==> config.mk <==
export PLATFORM = asap7
export DESIGN_NAME = regfile_dump_reader_flat
export DESIGN_NICKNAME = d
export VERILOG_FILES = /design/src/rtl/mips_debug_pkg.sv /design/src/rtl/regfile_dump_reader_if.sv /design/src/rtl/regfile_dump_reader_serializer.sv /design/src/rtl/regfile_dump_reader.sv /design/src/flat_wrapper.sv
export SDC_FILE = /design/constraint.sdc
export NUM_CORES = 1
export LEC_CHECK = 0
export ABC_CLOCK_PERIOD_IN_PS = 550
export BUFFER_PORTS_ARGS = -buffer_cell BUFx2_ASAP7_75t_R
export CAP_MARGIN = 20
export CELL_PAD_IN_SITES_DETAIL_PLACEMENT = 1
export CELL_PAD_IN_SITES_GLOBAL_PLACEMENT = 1
export CORE_ASPECT_RATIO = 0.7
export CORE_MARGIN = 1
export CORE_UTILIZATION = 40
export CORNER = TC
export CTS_CLUSTER_DIAMETER = 30
export DETAILED_ROUTE_END_ITERATION = 16
export GPL_ROUTABILITY_DRIVEN = 0
export MAX_ROUTING_LAYER = M5
export PLACE_DENSITY = 0.86
export SLEW_MARGIN = 20
export SYNTH_ARGS = -nofsm -noshare
export SYNTH_HDL_FRONTEND = slang
export SYNTH_SLANG_ARGS = --single-unit
==> constraint.sdc <==
# times in ps, capacitances in fF
create_clock -name clk -period 550 [get_ports clk]
set_input_delay 27.5 -clock clk [delete_from_list [all_inputs] [get_ports clk]]
set_output_delay 27.5 -clock clk [all_outputs]
set_load 5 [all_outputs]
==> src/rtl/mips_debug_pkg.sv <==
// Shared types and constants for the MIPS debug-side register dump path.
package mips_debug_pkg;

   localparam int NB_BYTE_DEF    = 8;
   localparam int NB_DATA_DEF    = 32;
   localparam int BYTES_PER_WORD = NB_DATA_DEF / NB_BYTE_DEF;

   typedef enum logic [2:0] {
      IDLE,
      ADDR,
      WAIT,
      SEND,
      DONE
   } state_t;

   function automatic int bytes_per_word(input int nb_data, input int nb_byte);
      return nb_data / nb_byte;
   endfunction

endpackage

==> src/rtl/regfile_dump_reader_if.sv <==
// Register-file read port plus byte stream towards the debug UART transmitter.
interface regfile_dump_reader_if
   import mips_debug_pkg::*;
#(
   parameter int NB_DATA = NB_DATA_DEF,
   parameter int NB_ADDR = 5,
   parameter int NB_BYTE = NB_BYTE_DEF
);

   logic [NB_ADDR-1:0] rd_addr;
   logic [NB_DATA-1:0] rd_data;
   logic [NB_BYTE-1:0] tx_data;
   logic               tx_valid;
   logic               tx_ready;

   // master: the dump reader; slave: register file and transmitter side
   modport master (
      output rd_addr, tx_data, tx_valid,
      input  rd_data, tx_ready
   );

   modport slave (
      input  rd_addr, tx_data, tx_valid,
      output rd_data, tx_ready
   );

endinterface

==> src/rtl/regfile_dump_reader_serializer.sv <==
// Word-to-byte serializer: loads a word, emits it MSB-first on a valid/ready stream.
module word_serializer
   import mips_debug_pkg::*;
#(
   parameter int NB_DATA = NB_DATA_DEF,
   parameter int NB_BYTE = NB_BYTE_DEF
) (
   input  logic               clk,
   input  logic               i_rst,
   input  logic               i_load,
   input  logic [NB_DATA-1:0] i_word,
   output logic [NB_BYTE-1:0] o_data,
   output logic               o_valid,
   input  logic               i_ready,
   output logic               o_last_accepted
);

   localparam int                BPW      = bytes_per_word(NB_DATA, NB_BYTE);
   localparam int                NB_IDX   = (BPW > 1) ? $clog2(BPW) : 1;
   localparam logic [NB_IDX-1:0] LAST_IDX = NB_IDX'(BPW - 1);

   logic [NB_DATA-1:0] shreg;
   logic [NB_IDX-1:0]  byte_idx;
   logic               valid_q;
   logic               accept;

   assign accept          = valid_q && i_ready;
   assign o_last_accepted = accept && (byte_idx == LAST_IDX);
   assign o_valid         = valid_q;
   assign o_data          = shreg[NB_DATA-1 -: NB_BYTE];

   // NOTE: state is updated with <= so every flop samples pre-edge values, as real registers do.
   always_ff @(posedge clk) begin
      if (i_rst) begin
         shreg    <= '0;
         byte_idx <= '0;
         valid_q  <= 1'b0;
      end else if (i_load) begin
         shreg    <= i_word;
         byte_idx <= '0;
         valid_q  <= 1'b1;
      end else if (accept) begin
         shreg    <= shreg << NB_BYTE;
         byte_idx <= byte_idx + 1'b1;
         if (byte_idx == LAST_IDX) valid_q <= 1'b0;
      end
   end

endmodule

==> src/rtl/regfile_dump_reader.sv <==
// Walks every register-file address and streams each word as bytes to the debug TX path.
module regfile_dump_reader
   import mips_debug_pkg::*;
#(
   parameter int NB_DATA = NB_DATA_DEF,
   parameter int NB_ADDR = 5,
   parameter int NB_BYTE = NB_BYTE_DEF
) (
   input  logic                  clk,
   input  logic                  i_rst,
   input  logic                  i_start,
   output logic                  o_busy,
   output logic                  o_done,
   regfile_dump_reader_if.master bus
);

   // One extra counter bit keeps the last-register compare free of wrap ambiguity.
   localparam logic [NB_ADDR:0] LAST_ADDR = (NB_ADDR + 1)'((1 << NB_ADDR) - 1);

   state_t             state, state_next;
   logic [NB_ADDR:0]   counter;
   logic               load;
   logic               last_accepted;
   logic               last_reg;

   assign last_reg    = (counter == LAST_ADDR);
   assign bus.rd_addr = counter[NB_ADDR-1:0];

   always_ff @(posedge clk) begin
      if (i_rst) state <= IDLE;
      else       state <= state_next;
   end

   always_ff @(posedge clk) begin
      if (i_rst)                                     counter <= '0;
      else if (state == IDLE && i_start)             counter <= '0;
      else if (state == SEND && last_accepted && !last_reg) counter <= counter + 1'b1;
   end

   // NOTE: every output of this block gets a default first, so no path can infer a latch.
   always_comb begin
      state_next = state;
      load       = 1'b0;
      o_done     = 1'b0;
      o_busy     = (state != IDLE);
      case (state)
         IDLE: if (i_start) state_next = ADDR;
         ADDR: state_next = WAIT;
         WAIT: begin
            load       = 1'b1;
            state_next = SEND;
         end
         SEND: if (last_accepted) state_next = last_reg ? DONE : ADDR;
         DONE: begin
            o_done     = 1'b1;
            state_next = IDLE;
         end
         default: state_next = IDLE;
      endcase
   end

   word_serializer #(
      .NB_DATA (NB_DATA),
      .NB_BYTE (NB_BYTE)
   ) u_serializer (
      .clk             (clk),
      .i_rst           (i_rst),
      .i_load          (load),
      .i_word          (bus.rd_data),
      .o_data          (bus.tx_data),
      .o_valid         (bus.tx_valid),
      .i_ready         (bus.tx_ready),
      .o_last_accepted (last_accepted)
   );

endmodule

==> src/flat_wrapper.sv <==
// flat-port wrapper written by rule: the top's interface ports become plain ports
module regfile_dump_reader_flat import mips_debug_pkg::*;
#(
   parameter int NB_DATA = NB_DATA_DEF,
   parameter int NB_ADDR = 5,
   parameter int NB_BYTE = NB_BYTE_DEF
)
  (clk, i_rst, i_start, o_busy, o_done, bus_rd_addr, bus_tx_data, bus_tx_valid, bus_rd_data, bus_tx_ready);
  regfile_dump_reader_if #(.NB_DATA(NB_DATA), .NB_ADDR(NB_ADDR), .NB_BYTE(NB_BYTE)) bus_i ();
  input  logic clk;
  input  logic i_rst;
  input  logic i_start;
  output logic o_busy;
  output logic o_done;
  output wire logic [$bits(bus_i.rd_addr)-1:0] bus_rd_addr;
  output wire logic [$bits(bus_i.tx_data)-1:0] bus_tx_data;
  output wire logic [$bits(bus_i.tx_valid)-1:0] bus_tx_valid;
  input wire logic [$bits(bus_i.rd_data)-1:0] bus_rd_data;
  input wire logic [$bits(bus_i.tx_ready)-1:0] bus_tx_ready;
  assign bus_rd_addr = bus_i.rd_addr;
  assign bus_tx_data = bus_i.tx_data;
  assign bus_tx_valid = bus_i.tx_valid;
  assign bus_i.rd_data = bus_rd_data;
  assign bus_i.tx_ready = bus_tx_ready;
  regfile_dump_reader #(.NB_DATA(NB_DATA), .NB_ADDR(NB_ADDR), .NB_BYTE(NB_BYTE)) u_core (.clk(clk), .i_rst(i_rst), .i_start(i_start), .o_busy(o_busy), .o_done(o_done), .bus(bus_i));
endmodule
# [Yosys cells after proc, flatten, opt, wreduce, memory -nomap -nowiden]
# Index checks and enable logic that the tools add are counted.
[op_classes] addsub=2 muxes=11 n_reduce_logical=14 eq_ne=8
[op_table] operator="32-bit 2-to-1 mux" n=2
[op_table] operator="3-bit one-hot mux with 4 select lines" n=1
[op_table] operator="3-bit 2-to-1 mux" n=3
[op_table] operator="6-bit by 1-bit adder with 6-bit output (second input constant)" n=1
[op_table] operator="3-bit by 2-bit equality test with 1-bit output (second input constant)" n=2
[op_table] operator="6-bit by 5-bit equality test with 1-bit output (second input constant)" n=1
[op_table] operator="1-bit logical AND" n=5
[op_table] operator="1-bit 2-to-1 mux" n=5
[op_table] operator="2-bit AND reduction" n=2
[op_table] operator="2-bit nonzero test" n=2
[op_table] operator="2-bit OR reduction" n=2
[op_table] operator="3-bit by 1-bit equality test with 1-bit output (second input constant)" n=1
[op_table] operator="3-bit equality test (second input constant)" n=1
[op_table] operator="3-bit zero test" n=1
[op_table] operator="3-bit nonzero test" n=1
[op_table] operator="2-bit by 1-bit adder with 2-bit output (second input constant)" n=1
[op_table] operator="2-bit equality test (second input constant)" n=1
[op_table] operator="2-bit by 1-bit inequality test with 1-bit output (second input constant)" n=1
[op_table] operator="2-bit inequality test (second input constant)" n=1
[op_table] operator="1-bit zero test" n=1
[word_totals] reg_bits=44 input_bits=36 out_inout_bits=16

# [Logic depth before layout (Yosys ltp)]
[depth] depth_word=4 depth_mapped=6 mapped_depth_nobuf=4

# [Cells and area by module]
# From an unflattened synthesis, not the netlist that was laid out.
[unflattened] hier_cells=295 area_unflattened_um2=38.622
[modules_own_cells] mod="word_serializer" cells_each=236 seq_area_each_um2=10.206 n_inst=1 area_per_inst_um2=31.653
[modules_own_cells] mod="regfile_dump_reader" cells_each=59 seq_area_each_um2=2.624 n_inst=1 area_per_inst_um2=6.969

# [Worst setup path after synthesis]
# Ideal clock, no wire load.
[synth_path] path_type="flip-flop to flip-flop" start="reg u_core.state[0]" end="reg u_core.counter[5]" t_arrival_ps=225.9 stages_incl_launch_ff=6 slack_ps=318.8 synth_period_minus_slack_ps=231.2 path_cell_list="DFFHQNx1 > OR2x2 > OR5x1 > BUFx3 > OR4x1 > AND3x2"
[synth_between] elab_chain_len=3
[synth_lines] element="start: declaration" line="regfile_dump_reader.sv:20" text="state_t state, state_next;"
[synth_lines] element="start signal: assignment" line="regfile_dump_reader.sv:31" text="else state <= state_next;"
[synth_lines] element="3-bit by 2-bit equality test with 1-bit output or 3-bit zero test (tied branches)" line="regfile_dump_reader.sv:37, regfile_dump_reader.sv:36"
[synth_lines] element="1-bit logical AND (on tied branches)" line="regfile_dump_reader.sv:37, regfile_dump_reader.sv:36"
[synth_lines] element="1-bit logical AND or 2-bit OR reduction (tied branches)"
[synth_lines] element="end signal: assignment" line="regfile_dump_reader.sv:37" text="else if (state == SEND && last_accepted && !last_reg) counter <= counter + 1'b1;"
[synth_lines] element="end: declaration" line="regfile_dump_reader.sv:21" text="logic [NB_ADDR:0] counter;"
# Several ways; a longest one is shown, not always the timed one.
# A chain may end at the register's enable or synchronous reset.

# [Final worst setup path]
[layout_path] start="reg u_core.state[0]" end="reg u_core.u_serializer.shreg[23]"
[layout_between] elab_chain_len=3
[layout_lines] element="3-bit by 2-bit equality test with 1-bit output *" line="regfile_dump_reader.sv:46" text="case (state)"
[layout_lines] element="1-bit 2-to-1 mux *" line="regfile_dump_reader.sv:46"
[layout_lines] element="32-bit 2-to-1 mux or 2-bit nonzero test (tied branches)"
[layout_lines] element="end signal: assignment" line="regfile_dump_reader_serializer.sv:39" text="shreg <= i_word;"
[layout_lines] element="end signal: assignment" line="regfile_dump_reader_serializer.sv:43" text="shreg <= shreg << NB_BYTE;"
[layout_lines] element="end: declaration" line="regfile_dump_reader_serializer.sv:22" text="logic [NB_DATA-1:0] shreg;"
# Mark *: on every way between the ends. The rest lies on a longest branch, timed or not.

==> results.md <==
Synth:
- The share of synthesized area in the top cell type comes to 0.374.
- DFFHQNx1_ASAP7_75t_R takes more of the synthesized area than any other cell.
- The number of distinct standard cells referenced by the synthesized netlist is 26.
- The net count after synthesis is 304.
- In the post-synthesis netlist, the biggest area contributors are DFFHQNx1_ASAP7_75t_R (37%), AND3x1_ASAP7_75t_R (12%), AOI211x1_ASAP7_75t_R (9.7%).
- For this run, the number of Yosys warnings is 1.
- The post-synthesis sequential element count is 44.
- In the synthesized netlist, the number of instances is 268.
- For this run, the register share of the synthesized area comes to 0.374.
- The area of the mapped netlist is 34.3 µm².
- Each instance of the synthesized netlist takes up on average 0.128 µm².

Global routing:
- The total congestion overflow is 0.
- The via count of the first global-routing pass is 2427.
- The first global-routing pass estimated 1150 µm of wire.
- For this run, the total global-route usage over all layers was measured as 0.0905.
- The largest net degree at the start of global routing is 43.

Placement:
- In this run the cell area measured after placement is 37.3 µm².
- The estimated wirelength of the detail-placed design is 496 µm.
- The number of port buffers is 51.

Timing:
- The setup total negative slack is 0 ps.
- The hold violation count in the final report is 0.
- Based on the critical path, the design can be clocked at up to 2910 MHz.
- At the pin with the least slew margin, the transition time is 234 ps.
- The number of max-slew violations in the final report came to 0.
- The worst clock skew is 3.63 ps.
- Setup repair after global routing left no endpoint under its margin.
- After layout, the minimum clock period comes to 344 ps.
- Setup violations remaining at the end of the flow were counted as 0.
- The part of the cycle the worst path needs is 0.625.
- The worst pin sits at a relative slew slack of 0.270.

Finish:
- The layout-stage area growth over the synthesis result is 15.0%.
- The finished cells cover 39.5 µm².
- The register cell area after layout is 12.8 µm².
- The number of antenna repair diodes is 0.
- In the final layout, the share of cells above drive strength 1 is 0.367.
- Counting the fill cells in the layout gives 555.
- Summing all multi-input logic gate instances after layout gives 18.1 µm².
- For this run, the post-layout net count is 343.

Setup path:
- Of all nets on the critical path, the largest fanout is 42.
- The count of buffering cells on the critical path with inverters included is 0.
- The kind of end point of the critical path is a register.
- STA puts the critical path data arrival time at 399 ps.
- The reg-to-reg setup timing slack is 206 ps.
- The dominant delay contributor by cell family on the critical path is simple AND/OR/NAND/NOR gates.
- The required time reported for the critical path endpoint is 606 ps.
- The standard cell with the maximum stage delay on the critical path is AND2x2_ASAP7_75t_R.
- The delay of the slowest critical-path stage is 116 ps.
- The start-to-end type of the worst setup path is register to register.
- The signal on the critical path passes through AND2x2 -> AND2x2 -> AOI211x1 -> OA21x2.
- The critical path launch point type is a register.
- The most numerous cell on the critical path is AND2x2_ASAP7_75t_R.

Drt:
- After detailed routing, the number of remaining DRC violations is 0.
- The routed layout has 2469 vias.
- The final antenna-violating net count is 0.
- For this block, the initial DRC count from the detailed router was 56.
- The routed via count divided by cell count is 6.78.
- Dividing the detail-routed wire length by the instance count gives 1.94 µm.
- The length of routed M4 wiring is 64 µm.
- The detailed-routing wirelength on M2 is 294 µm.
- In the detailed route, the total length drawn on M3 is 315 µm.
- After detailed routing, the total wire length is 706 µm.
- Before antenna repair, the detailed router went through 4 iterations.

Clocking:
- The clock latency on the worst-skew pair is 57 ps.
- The CTS tree is done.
- The maximum root-to-sink buffer count is 2.
- In this run, CTS created clock tree buffers numbering 5.
- The clock root buffer is BUFx4_ASAP7_75t_R.
- The H-tree generated during clock tree synthesis spans 2 levels.
- Post-CTS repair changed the size of 0 cells.
- For this design, the sink count on the clock tree is 44.
- The number of setup buffers added after CTS is 0.
- After clock tree synthesis, the clock-pin slew on the worst setup and hold paths is 27 ps.
- The count of hold buffers inserted by post-cts repair is 13.

Floorplan:
- The horizontal extent of the die is 13.1 µm.
- 52 I/O pins were placed.
- After floorplanning, the core was divided into 28 placement rows.
- In this run the vertical extent of the chip is 9.75 µm.
- For this configuration, the core starts out at a cell density of 0.412.
- The core region is 83.3 µm².
- The die outline area is 127 µm².

Power and ir drop:
- The total leakage power is 34.2 nW.
- The highest ir drop seen on vdd is 0.00336 V.
- Summed over all nets, the switching power comes to 0.0656 mW.
- The share of total power dissipated in the clock network is 0.319.
- The portion of total power attributed to combinational logic is 0.216.
- Of the total power, the share spent switching nets is 0.277.
- Of the total power, registers draw 0.466.
- The cell internal power dissipation is 0.171 mW.
- The power density over the cells is 6000 nW/µm².

Worst hold path:
- The path class of the tightest hold or removal check is input pin to register.

Run status:
- The run finished with clean final reports.

Run:
- The max-capacitance violation count is 0.
per-stage QoR:
step / setup WS (ps) / util / hold slack [ps] / power [mW] / cells
finish: 206 / 0.474 / 4.51 / 0.237 / 364
global route: 197 / 0.474 / 2.33 / 0.244 / 364
CTS: 218 / 0.474 / 3.51 / 0.239 / 364
detailed placement: 219 / 0.448 / 56.3 / 0.164 / 343
global placement: 226 / 0.448 / 56.0 / 0.164 / 343
floorplan: 319 / - / 37.5 / 0.156 / 268
cell usage after synthesis:
| library cell | number |
|---|---|
| AND3x1_ASAP7_75t_R | 47 |
| DFFHQNx1_ASAP7_75t_R | 44 |
| BUFx2_ASAP7_75t_R | 32 |
| OA21x2_ASAP7_75t_R | 22 |
| INVx1_ASAP7_75t_R | 20 |
| AOI211x1_ASAP7_75t_R | 19 |
| NAND2x1_ASAP7_75t_R | 15 |
| OR3x1_ASAP7_75t_R | 14 |
| AOI21x1_ASAP7_75t_R | 13 |
| AND2x2_ASAP7_75t_R | 7 |
| NOR2x1_ASAP7_75t_R | 6 |
| AO221x1_ASAP7_75t_R | 5 |
| AND5x1_ASAP7_75t_R | 3 |
| AO21x1_ASAP7_75t_R | 3 |
| OAI21x1_ASAP7_75t_R | 3 |
| OR2x2_ASAP7_75t_R | 3 |
| AND3x2_ASAP7_75t_R | 2 |
| OR4x1_ASAP7_75t_R | 2 |
| AND4x2_ASAP7_75t_R | 1 |
| AO31x2_ASAP7_75t_R | 1 |
| BUFx3_ASAP7_75t_R | 1 |
| BUFx4f_ASAP7_75t_R | 1 |
| OA211x2_ASAP7_75t_R | 1 |
| OR4x2_ASAP7_75t_R | 1 |
| OR5x1_ASAP7_75t_R | 1 |
| XNOR2x2_ASAP7_75t_R | 1 |
worst min-delay path, cell delays in order:
cell and delay (ps):
BUFx2_ASAP7_75t_R 15, AND3x1_ASAP7_75t_R 14, OA21x2_ASAP7_75t_R 22
cell usage in the layout (no fill, tap or decap), types with 5 or more instances in the layout:
cell type	n
NOR2x1_ASAP7_75t_R	6
BUFx2_ASAP7_75t_R	64
OA21x2_ASAP7_75t_R	22
OR3x1_ASAP7_75t_R	14
INVx1_ASAP7_75t_R	20
AOI211x1_ASAP7_75t_R	19
AND3x1_ASAP7_75t_R	47
AO221x1_ASAP7_75t_R	5
AOI21x1_ASAP7_75t_R	13
DFFHQNx1_ASAP7_75t_R	44
AND2x2_ASAP7_75t_R	7
BUFx4_ASAP7_75t_R	5
NAND2x1_ASAP7_75t_R	15
cell type report:
cell class                 instances  share of cell area
tap                               56              0.0413
clock inverter                     1             0.00185
multi-input combinational        170               0.458
clock buffer                       7              0.0292
timing repair buffer              66               0.123
sequential                        44               0.325
inverter                          20              0.0221
power groups by stage:
stage          clock (mW)  combinational, mW  sequential, mW
2_1_floorplan           0             0.0427           0.114
3_5_place_dp            0             0.0498           0.114
5_1_grt            0.0793             0.0538           0.111
4_1_cts            0.0766             0.0516           0.110
3_3_place_gp            0             0.0493           0.114
6_report           0.0755             0.0511           0.110
state kept, by name, summed over array words and instances, names as in the netlist:
name                          cells
u_core.u_serializer.shreg        32
u_core.counter                    6
u_core.state                      3
u_core.u_serializer.byte_idx      2
u_core.u_serializer.o_valid       1
path summary, 6_finish.rpt:
| path | from | to | depth (start not counted) |
|---|---|---|---|
| worst max register to register | u_core.state[0] | u_core.u_serializer.shreg[23] | 4 |
| worst min register to register | u_core.u_serializer.shreg[1] | u_core.u_serializer.shreg[1] | 2 |
| worst max-delay path | u_core.state[0] | u_core.u_serializer.shreg[23] | 4 |
| worst min-delay path | bus_rd_data[15] | u_core.u_serializer.shreg[15] | 3 |
cells by family after synthesis:
family / Yosys count / share of synthesized area
xor+xnor: 1 / 0.00467
compound gates: 67 / 0.256
buf+inv: 54 / 0.0994
simple gates: 102 / 0.267
flops: 44 / 0.374
layer usage:
layer  vias to the layer above  GRT usage  share of wire
M2                        1304      0.171           0.42
M3                         124      0.123           0.45
M6                           0          -              0
M4                          33     0.0224          0.091
M7                           -          -              0
M1                        1008          -              -
M5                           0     0.0264          0.044
Power figures use the tool's default switching activity.
